## src/rtl/mem_bus_arbiter.sv

```systemverilog
// mem_bus_arbiter: shares one DRAM port between the fetch stage (f_*) and the
// vector memory controller (v_*). Round-robin arbitration, a single outstanding
// DRAM transaction, response routing back to the originator, and a sticky
// timeout flag for a DRAM that never answers.
//
// Handshake semantics: a request transfers on a rising edge where valid and
// ready are both high. Requesters hold valid and payload stable until they see
// ready; the arbiter holds m_req_* stable until m_req_ready. Responses are
// single-cycle pulses with no back-pressure.
module mem_bus_arbiter #(
    parameter int ADDR_W         = 21,
    parameter int DATA_W         = 64,
    parameter int TIMEOUT_CYCLES = 256
) (
    input  logic              clk,
    input  logic              reset,
    input  logic              f_req_valid,
    input  logic              f_req_write,
    input  logic [ADDR_W-1:0] f_req_addr,
    input  logic [DATA_W-1:0] f_req_wdata,
    output logic              f_req_ready,
    output logic              f_rsp_valid,
    output logic [DATA_W-1:0] f_rsp_rdata,
    input  logic              v_req_valid,
    input  logic              v_req_write,
    input  logic [ADDR_W-1:0] v_req_addr,
    input  logic [DATA_W-1:0] v_req_wdata,
    output logic              v_req_ready,
    output logic              v_rsp_valid,
    output logic [DATA_W-1:0] v_rsp_rdata,
    output logic              m_req_valid,
    output logic              m_req_write,
    output logic [ADDR_W-1:0] m_req_addr,
    output logic [DATA_W-1:0] m_req_wdata,
    input  logic              m_req_ready,
    input  logic              m_rsp_valid,
    input  logic [DATA_W-1:0] m_rsp_rdata,
    output logic              timeout_error,
    output logic [1:0]        state_dbg
);

    typedef enum logic [1:0] {
        IDLE  = 2'd0,
        ISSUE = 2'd1,
        WAIT  = 2'd2
    } state_t;

    localparam int CNT_W = $clog2(TIMEOUT_CYCLES + 1);
    // The last WAIT cycle is the one in which the counter would reach the limit.
    localparam logic [CNT_W-1:0] CNT_LAST  = CNT_W'(TIMEOUT_CYCLES - 1);
    localparam logic [CNT_W-1:0] CNT_LIMIT = CNT_W'(TIMEOUT_CYCLES);

    state_t              state;
    state_t              next_state;
    logic                owner_f;
    logic                owner_v;
    logic                last_grant_v;
    logic                req_write_q;
    logic [ADDR_W-1:0]   req_addr_q;
    logic [DATA_W-1:0]   req_wdata_q;
    logic [CNT_W-1:0]    wait_cnt;
    logic                grant_f;
    logic                grant_v;
    logic                rsp_done;
    logic                timed_out;

    // Grant decision: a lone requester wins; on a tie the one not served last wins.
    // Gated by reset so every output reads 0 while reset is held.
    always_comb begin
        grant_f = 1'b0;
        grant_v = 1'b0;
        if (state == IDLE && !reset) begin
            grant_f = f_req_valid && (!v_req_valid || last_grant_v);
            grant_v = v_req_valid && (!f_req_valid || !last_grant_v);
        end
    end

    assign rsp_done  = (state == WAIT) && m_rsp_valid;
    // A response on the limit cycle takes priority over the timeout.
    assign timed_out = (state == WAIT) && !m_rsp_valid && (wait_cnt >= CNT_LAST);

    assign f_req_ready = grant_f;
    assign v_req_ready = grant_v;
    assign m_req_valid = (state == ISSUE);
    assign m_req_write = req_write_q;
    assign m_req_addr  = req_addr_q;
    assign m_req_wdata = req_wdata_q;
    assign state_dbg   = state;

    // State register.
    always_ff @(posedge clk or posedge reset) begin
        if (reset) begin
            state <= IDLE;
        end else begin
            state <= next_state;
        end
    end

    // Next-state logic: accept, issue until the DRAM takes it, then wait for an answer.
    always_comb begin
        next_state = state;
        case (state)
            IDLE:    if (grant_f || grant_v) next_state = ISSUE;
            ISSUE:   if (m_req_ready) next_state = WAIT;
            WAIT:    if (rsp_done || timed_out) next_state = IDLE;
            default: next_state = IDLE;
        endcase
    end

    // Datapath: latch the granted request, count WAIT cycles, and register the response pulse.
    always_ff @(posedge clk or posedge reset) begin
        if (reset) begin
            owner_f       <= 1'b0;
            owner_v       <= 1'b0;
            last_grant_v  <= 1'b1;
            req_write_q   <= 1'b0;
            req_addr_q    <= '0;
            req_wdata_q   <= '0;
            wait_cnt      <= '0;
            f_rsp_valid   <= 1'b0;
            v_rsp_valid   <= 1'b0;
            f_rsp_rdata   <= '0;
            v_rsp_rdata   <= '0;
            timeout_error <= 1'b0;
        end else begin
            f_rsp_valid <= 1'b0;
            v_rsp_valid <= 1'b0;
            case (state)
                IDLE: begin
                    if (grant_f || grant_v) begin
                        owner_f     <= grant_f;
                        owner_v     <= grant_v;
                        req_write_q <= grant_v ? v_req_write : f_req_write;
                        req_addr_q  <= grant_v ? v_req_addr  : f_req_addr;
                        req_wdata_q <= grant_v ? v_req_wdata : f_req_wdata;
                    end
                end
                ISSUE: begin
                    if (m_req_ready) wait_cnt <= '0;
                end
                WAIT: begin
                    if (rsp_done || timed_out) begin
                        f_rsp_valid  <= owner_f;
                        v_rsp_valid  <= owner_v;
                        if (owner_f) f_rsp_rdata <= rsp_done ? m_rsp_rdata : '0;
                        if (owner_v) v_rsp_rdata <= rsp_done ? m_rsp_rdata : '0;
                        last_grant_v <= owner_v;
                        owner_f      <= 1'b0;
                        owner_v      <= 1'b0;
                        if (timed_out) timeout_error <= 1'b1;
                    end else if (wait_cnt != CNT_LIMIT) begin
                        wait_cnt <= wait_cnt + CNT_W'(1);
                    end
                end
                default: ;
            endcase
        end
    end

endmodule

```

## config.mk

```make
export PLATFORM = asap7
export DESIGN_NAME = mem_bus_arbiter
export DESIGN_NICKNAME = d
export VERILOG_FILES = /design/src/rtl/mem_bus_arbiter.sv
export SDC_FILE = /design/constraint.sdc
export NUM_CORES = 1
export LEC_CHECK = 0
export CORE_MARGIN = 1
export CORE_UTILIZATION = 36
export CORNER = TC
export CTS_CLUSTER_SIZE = 16
export DETAILED_ROUTE_END_ITERATION = 10
export DONT_BUFFER_PORTS = 1
export HOLD_SLACK_MARGIN = 5.0
export PLACE_DENSITY_LB_ADDON = 0.3
export REMOVE_ABC_BUFFERS = 1
export SLEW_MARGIN = 20
export SYNTH_ARGS = -nofsm -noshare
export SYNTH_HDL_FRONTEND = slang
export SYNTH_SLANG_ARGS = --single-unit
```

## constraint.sdc

```tcl
# times in ps, capacitances in fF
create_clock -name clk -period 1570 [get_ports clk]
set_input_delay 235.5 -clock clk [delete_from_list [all_inputs] [get_ports clk]]
set_output_delay 235.5 -clock clk [all_outputs]
set_load 1 [all_outputs]
```

==> flow_metrics.tcl, run 1 <==
set metrics [dict create \
    status "finished clean" \
    cp_max_fo 88 \
    power.density_mw_per_mm2 4430 \
    slew_headroom 0.201 \
    crit_top_cell "INVx1" \
    slowest_delay_ps 61 \
    cts.sinks 231 \
    syn_area_um2 160 \
    dr_total_vias 12200 \
    grt_max_degree 132 \
    crit_family "buffers and inverters" \
    postRouteAntennaNets 0 \
    avgSynthCellArea_um2 0.155 \
    io_pins 464 \
    clock-root-buffer "BUFx4" \
    period_needed_ps 674 \
    synth-seq-area-share 0.547 \
    fp.dieW_um 23.1 \
    cts_hold_buffers 0 \
    endpoint "v_req_ready" \
    gp_congestion 0.572 \
    cap_violations 0 \
    yosysTopAreaCell "DFFASRHQNx1" \
    area_delta_synth_final_pct 10.1 \
    cts_max_level 1 \
    port_buffers 0 \
    cts_setup_buffers 0 \
    cts_tree "built" \
    ir_drop_uv 1450 \
    p_leak_nw 97.8 \
    final_cell_count_no_fill 1372 \
    worst_pin_slew_ps 256 \
    skew_ps 6.45 \
    crit_chain "INVx1 -> OA21x2 -> BUFx3 -> NAND2x1 -> INVx1" \
    antennaDiodeCount 0 \
    clock_latency_ps 102 \
    wirelength_um 4620 \
    power_mw 0.782 \
    fmax_mhz 1480 \
    layout-drive-gt1-share 0.143 \
    path_clk_slew_ps 15 \
    ys_seq_elements 231 \
    synth_warnings 1 \
    clk_path_buf_depth 3 \
    avgViaCountPerCell 8.91 \
    hp-class "flop to flop" \
    stdcell_area_um2 176 \
    nNetsFinal 1440 \
    place_hpwl_um 2970 \
    rr_worst_depth 5 \
    initial_core_util 0.366 \
    critPathRequiredTime_ps 1335 \
    slew_violations 0 \
    die_h_um 23.1 \
    hold_viol_final 0 \
    yosys-top-cells-area "DFFASRHQNx1 (55%), AO32x1 (9.5%), AO221x1 (8.3%)" \
    rsz0062_at_grt "no" \
    first_global_vias 10200 \
    synth.top_cell.area_share 0.547 \
    place_inst 1316 \
    rows 77 \
    firstDrtPassIters 8 \
    fin_util 0.403 \
    min_period_over_period 0.429 \
    overflow 0 \
    synth_cell_types 25 \
    slowest_stage "NAND2x1" \
    cp.depth 5 \
    timing.critical_path.from_type "input port" \
    cp_num_buf_inv 3 \
    grt_pass1_wl_um 6540 \
    drt_iter0_markers 712 \
    cp-startpoint "f_req_valid" \
    r2r_slack_ps 1162 \
    worst_setup_path_end_kind "primary output" \
    cts_inserted_buffers 28 \
    die_area_um2 533 \
    grt_use_total 0.0964 \
    ctsResizeCount 0 \
    drc 0 \
    setup_viol 0 \
    critPathKind "input port to primary output" \
    tns_ps 0 \
    crit_arrival_ps 439 \
    fillerInstances 2035 \
    coreArea_um2 438 \
    regToRegStartpoint "wait_cnt[0]" \
    synth_cells 1036 \
    placed_cell_area_um2 167 \
    wl_per_cell_um 3.37 \
    r2r_end "f_rsp_rdata[60]" \
]
-- state kept, by name, summed over array words and instances (netlist names) --
| name | cells |
|---|---|
| f_rsp_rdata | 64 |
| m_req_wdata | 64 |
| v_rsp_rdata | 64 |
| m_req_addr | 21 |
| wait_cnt | 9 |
| state_dbg | 2 |
| f_rsp_valid | 1 |
| last_grant_v | 1 |
| m_req_write | 1 |
| owner_f | 1 |
| owner_v | 1 |
| timeout_error | 1 |
| v_rsp_valid | 1 |
-- report_power, final --
group	total (mW)	internal, mW	switching, mW
logic	0.306	0.131	0.174
registers	0.319	0.292	0.0273
clock network	0.157	0.0948	0.0627
-- through the flow --
stage,setup WS [ps],hold slack [ps]
after floorplan,-356,53.7
after global placement,851,56.2
after detailed placement,850,55.7
after CTS,851,55.9
after global routing,893,58.4
final,896,56.1
-- layout by cell type (no fill, tap or decap) --
master and count:
INVx1 235, DFFASRHQNx1 231, TIEHIx1 231, AO32x1 131, OA21x2 91, AO221x1 91, AND5x1 87, BUFx8 32
BUFx3 11, AND3x1 9, AND2x2 9, BUFx10 7, BUFx2 7, NOR2x1 6, BUFx16f 6, OR3x1 5
AO21x1 5, NAND2x1 4, OR5x1 3, BUFx4 3, OR4x1 2, OA211x2 2, INVx4 2, BUFx6f 2
OAI21x1 1, AOI21x1 1, AND4x1 1, NOR3x1 1, OR2x2 1, INVx3 1
-- how the worst min path moves through the flow --
stage | startpoint | endpoint | slack (ps) | cells past startpoint
final | timeout_error | timeout_error | 56 | 1
after global routing | timeout_error | timeout_error | 58 | 1
after CTS | timeout_error | timeout_error | 56 | 1
after detailed placement | timeout_error | timeout_error | 56 | 1
after global placement | timeout_error | timeout_error | 56 | 1
after floorplan | timeout_error | timeout_error | 54 | 1
-- layout make-up --
class / count / area (µm²) / share of cell area
clock buffers: 49 / 7.84 / 0.0445
clock inverters: 1 / 0.0729 / 0.000413
inverters: 237 / 10.5 / 0.0593
multi-input cells: 450 / 52.7 / 0.299
flip-flops and latches: 231 / 87.6 / 0.496
well taps: 154 / 4.49 / 0.0255
tie cells: 231 / 10.1 / 0.0573
repair buffers: 19 / 3.18 / 0.0180
-- synth_stat cells --
library cell  number
AND2x2             9
AND3x1             9
AND4x1             1
AND5x1            87
AO21x1             5
AO221x1           91
AO32x1           131
AOI21x1            1
BUFx2            101
BUFx3              3
BUFx6f            13
DFFASRHQNx1      231
INVx1            236
INVx4              1
NAND2x1            4
NOR2x1             6
NOR3x1             1
OA211x2            2
OA21x2            91
OAI21x1            1
OR2x2              1
OR3x1              5
OR4x1              2
OR5x1              3
TIEHIx1            1
-- layer usage --
metal	share of wire	track usage	vias up	wire length (µm)
M5	0.066	0.0345	8	305
M1	-	-	3923	-
M7	0.0013	0.00106	-	6
M3	0.40	0.159	1579	1850
M2	0.28	0.208	6424	1280
M6	0.00022	0	2	1
M4	0.25	0.0817	294	1180
-- cells by family (layout without fill, tap and decap cells) --
kind of cell,count (synthesis),after routing,synth area share
compound gates,322,322,0.242
flops,231,231,0.547
other cells,1,231,0.000273
simple gates,128,128,0.0870
buf+inv,354,306,0.124
-- worst register-to-register path, delay by kind of cell (launching register included) --
kind	cells	stage delay, ps
AOI/OAI and AO/OA	2	180
and+or+nand+nor	2	96
DFF	1	84
buffers and inverters	1	39
(Power assumes the default switching activity.)
==> run 2, diff against run 1 <==
- clock period: 1570 -> 650 ps (I/O delays scaled with it)
==> run 2 against run 1 <==
Against the previous run:
- clock skew up 0.25 ps
- clock power up 140%
- largest power group unchanged
- first-iteration DRC count down 5.9%
- critical endpoint is now f_req_ready
- highest routed layer is now M6
==> flow_metrics.tcl, run 2 (synthesized netlist as in run 1, its figures left out) <==
set metrics [dict create \
    final_cell_mix "INVx1 (235), DFFASRHQNx1 (231), TIEHIx1 (231)" \
    initial_core_util 0.366 \
    crit_top_cell "INVx1" \
    fmax_mhz 2170 \
    path_clk_slew_ps 16 \
    worst_setup_path_end_kind "primary output" \
    die_area_um2 533 \
    place_hpwl_um 2990 \
    grt_max_degree 129 \
    cp_max_fo 88 \
    drc 0 \
    cts_tree "built" \
    clk_path_buf_depth 3 \
    first_global_vias 11100 \
    p_seq_frac 0.404 \
    area_delta_synth_final_pct 17.0 \
    critPathRequiredTime_ps 553 \
    cts_setup_buffers 0 \
    multi_input_area_um2 52.7 \
    grt_pass1_wl_um 6740 \
    wirelength_um 4640 \
    overflow 0 \
    skew_ps 6.70 \
    crit_chain "INVx1 -> OR5x1 -> BUFx6f -> INVx1" \
    drt-m2-wl_um 1330 \
    gp_congestion 0.580 \
    rows 77 \
    antennaDiodeCount 0 \
    setup_viol 0 \
    io_pins 464 \
    intPower_mw 1.26 \
    grt_use_total 0.0980 \
    status "finished clean" \
    layout-drive-gt1-share 0.241 \
    cts_hold_buffers 155 \
    ctsResizeCount 0 \
    wl_m3_um 1890 \
    worst_pin_slew_ps 245 \
    cap_violations 0 \
    pwr-share-comb 0.401 \
    avgViaCountPerCell 8.50 \
    firstDrtPassIters 5 \
    dr_total_vias 13000 \
    switching_power_mw 0.645 \
    clock_latency_ps 101 \
    cts_max_level 1 \
    clock-root-buffer "BUFx4" \
    timing.critical_path.from_type "flop" \
    coreArea_um2 438 \
    slew_violations 0 \
    slowest_stage "DFFASRHQNx1" \
    hp-class "input port to flop" \
    ir_drop_uv 5910 \
    tns_ps 0 \
    dr.max_layer_used "M6" \
    swShare 0.339 \
    place_inst 1316 \
    cts_inserted_buffers 28 \
    layout_commonest_cell "INVx1" \
    fin_util 0.428 \
    period_needed_ps 462 \
    nNetsFinal 1596 \
    holdPathStages 1 \
    wl_m4_um 1140 \
    critPathKind "flop to primary output" \
    fillerInstances 1996 \
    pre_cts_ws_ps 208 \
    die_h_um 23.1 \
    wl_per_cell_um 3.04 \
    hold_viol_final 0 \
    port_buffers 0 \
    placed_cell_area_um2 167 \
    postRouteAntennaNets 0 \
    drt_iter0_markers 670 \
    slew_headroom 0.233 \
    slowest_delay_ps 93 \
    cts.sinks 231 \
    fin_hold_ws_ps 16.5 \
    fp.dieW_um 23.1 \
    min_period_over_period 0.711 \
    power.density_mw_per_mm2 10200 \
    seq_area_um2 87.6 \
    crit_arrival_ps 364 \
    final_cell_count_no_fill 1529 \
    clkPwrFrac 0.194 \
    rr_worst_depth 5 \
    stdcell_area_um2 187 \
    setup_ws_ps 188 \
    p_leak_nw 108 \
    power_mw 1.90 \
    rsz0062_at_grt "no" \
]
==> run 2: cell types whose count changed in the layout (fill, tap and decap cells not counted), sizes merged <==
cell / previous run / this run
BUF: 68 / 224
INV: 238 / 239
==> run 2: layout make-up <==
cell class                      instances  area share
Clock inverter                          2    0.000778
Multi-Input combinational cell        450       0.281
Timing Repair Buffer                  175      0.0766
Clock buffer                           49      0.0405
Inverter                              237      0.0558
Tie cell                              231      0.0539
Tap cell                              154      0.0240
Sequential cell                       231       0.467
==> run 2: worst max-delay path: cells and delay by family (launching register included) <==
| kind | cells | cell delay [ps] |
|---|---|---|
| flip-flops | 1 | 93 |
| buffers and inverters | 3 | 115 |
| AND/OR/NAND/NOR | 1 | 52 |
==> run 2: per-layer routing <==
metal / track usage / vias to the layer above
M5: 0.0308 / 10
M7: 0 / -
M2: 0.219 / 6739
M1: - / 4236
M3: 0.167 / 1742
M6: 0 / 0
M4: 0.0729 / 276
==> run 2: power by group through the flow <==
stage	sequential, mW	combinational [mW]	clock (mW)
after global routing	0.780	0.803	0.390
after global placement	0.779	0.722	0
after floorplan	0.779	0.602	0
after CTS	0.771	0.748	0.374
after detailed placement	0.781	0.726	0
final	0.770	0.764	0.370
==> run 2: worst paths after layout <==
path,end,slack [ps],startpoint
max in group asynchronous,f_rsp_rdata[11],353,reset
worst min register to register,timeout_error,56,timeout_error
worst max-delay path,f_req_ready,188,state_dbg[0]
worst max register to register,f_rsp_rdata[23],264,wait_cnt[0]
worst min-delay path,v_rsp_rdata[40],17,m_rsp_valid
min in group asynchronous,m_req_wdata[20],23,reset
==> run 3, diff against run 2 <==
- clock period: 650 -> 380 ps (I/O delays scaled with it)
==> run 3 against run 2 <==
Against the previous run:
- the flow now finishes with violations (negative hold slack, negative setup slack)
- sequential power rose by 70%
- sequential share of layout area fell by 7.2 points
- clock power rose by 73%
- routed wire length rose by 13%
- critical path depth rose by 4
- critical path type is now flop to flop
==> flow_metrics.tcl, run 3 (synthesized netlist as in run 1, its figures left out) <==
set metrics [dict create \
    hp-class "input port to flop" \
    drt-m2-wl_um 1480 \
    place_hpwl_um 3100 \
    violations "negative hold slack, negative setup slack" \
    status "finished with violations" \
    cts_tree "built" \
    drt_iter0_markers 686 \
    clk_path_buf_depth 3 \
    coreArea_um2 438 \
    cp_max_fo 86 \
    fin_util 0.506 \
    tns_ps -87.4 \
    fin_hold_ws_ps -5.46 \
    wl_m4_um 1160 \
    stdcell_area_um2 222 \
    final_cell_mix "BUFx2 (620), INVx1 (234), DFFASRHQNx1 (231), TIEHIx1 (231), AO32x1 (131)" \
    final_cell_count_no_fill 1998 \
    p_leak_nw 141 \
    dr_total_vias 15400 \
    pre_cts_ws_ps 53.4 \
    wl_m3_um 2340 \
    cap_violations 0 \
    cts.sinks 231 \
    layout_commonest_cell "BUFx2" \
    cts_inserted_buffers 28 \
    slew_headroom 0.0385 \
    wl_per_cell_um 2.63 \
    firstDrtPassIters 5 \
    io_pins 464 \
    critPathRequiredTime_ps 462 \
    crit_arrival_ps 474 \
    power_mw 3.71 \
    rsz0062_at_grt "no" \
    setup_ws_ps -12.6 \
    clock-root-buffer "BUFx4" \
    rows 77 \
    r2r_slack_ps -13 \
    port_buffers 0 \
    skew_ps 6.71 \
    gp_congestion 0.579 \
    placed_cell_area_um2 168 \
    die_area_um2 533 \
    first_global_vias 12000 \
    overflow 0 \
    die_h_um 23.1 \
    fmax_mhz 2550 \
    slowest_stage "DFFASRHQNx1" \
    crit_family "buffers and inverters" \
    wirelength_um 5260 \
    crit_top_cell "BUFx2" \
    worst_setup_path_end_kind "flop" \
    min_period_over_period 1.03 \
    layout-drive-gt1-share 0.434 \
    cts_max_level 1 \
    period_needed_ps 393 \
    worst_pin_slew_ps 308 \
    cp_num_buf_inv 4 \
    path_clk_slew_ps 16 \
    grt_pass1_wl_um 7120 \
    initial_core_util 0.366 \
    grt_use_total 0.104 \
    crit_chain "BUFx3 -> NAND2x1 -> BUFx6f -> AND5x1 -> AO221x1 -> OA21x2 -> BUFx2 -> BUFx2" \
    drc 0 \
    critPathKind "flop to flop" \
    avgViaCountPerCell 7.69 \
    slew_violations 0 \
    postRouteAntennaNets 0 \
    fp.dieW_um 23.1 \
    place_inst 1330 \
    clock_latency_ps 102 \
    antennaDiodeCount 0 \
    dr.max_layer_used "M6" \
    nNetsFinal 2064 \
    ir_drop_uv 6720 \
    grt_max_degree 142 \
    area_delta_synth_final_pct 38.4 \
    timing.critical_path.from_type "flop" \
    setup_viol 14 \
    power.density_mw_per_mm2 16700 \
    slowest_delay_ps 66 \
    hold_viol_final 6 \
]
[run 3: layout make-up]
cell class / instances / area [µm²]
fill: 1939 / 216
sequential: 231 / 87.6
multi-input combinational: 450 / 52.7
timing repair buffer: 643 / 48.6
inverter: 237 / 10.5
tie: 231 / 10.1
clock buffer: 50 / 7.70
tap: 154 / 4.49
clock inverter: 2 / 0.146
[run 3: path summary, 6_finish.rpt]
check                             endpoint            start  cells past startpoint
min in group asynchronous   m_req_addr[17]            reset                      4
hold reg to reg              timeout_error    timeout_error                      1
setup reg to reg            m_req_addr[16]     last_grant_v                      8
max in group asynchronous  v_rsp_rdata[15]            reset                      5
hold / removal             m_req_wdata[23]  v_req_wdata[23]                      3
setup / recovery            m_req_addr[16]     last_grant_v                      8
[run 3: worst register-to-register path, stage by stage, from the launching register on]
cell and delay [ps]:
DFFASRHQNx1 66, BUFx3 28, NAND2x1 15, BUFx6f 26
AND5x1 154, AO221x1 27, OA21x2 24, BUFx2 17
BUFx2 17
[run 3: power breakdown]
group	total [mW]	internal, mW	switching [mW]
clock network	0.640	0.380	0.260
registers	1.31	1.21	0.108
logic	1.76	0.880	0.875
total	3.71	2.47	1.24
[run 3: what timing repair did]
action                                  4_1_cts  5_1_grt
hold endpoints to repair                    309      172
hold buffers                                278      334
endpoints found under the setup margin        1        2
setup buffers                                 2        1
[run 3: per-layer routing]
layer | vias to the layer above | track usage
M2 | 7860 | 0.230
M1 | 5173 | -
M7 | - | 0
M5 | 6 | 0.0336
M6 | 0 | 0
M4 | 299 | 0.0685
M3 | 2028 | 0.185
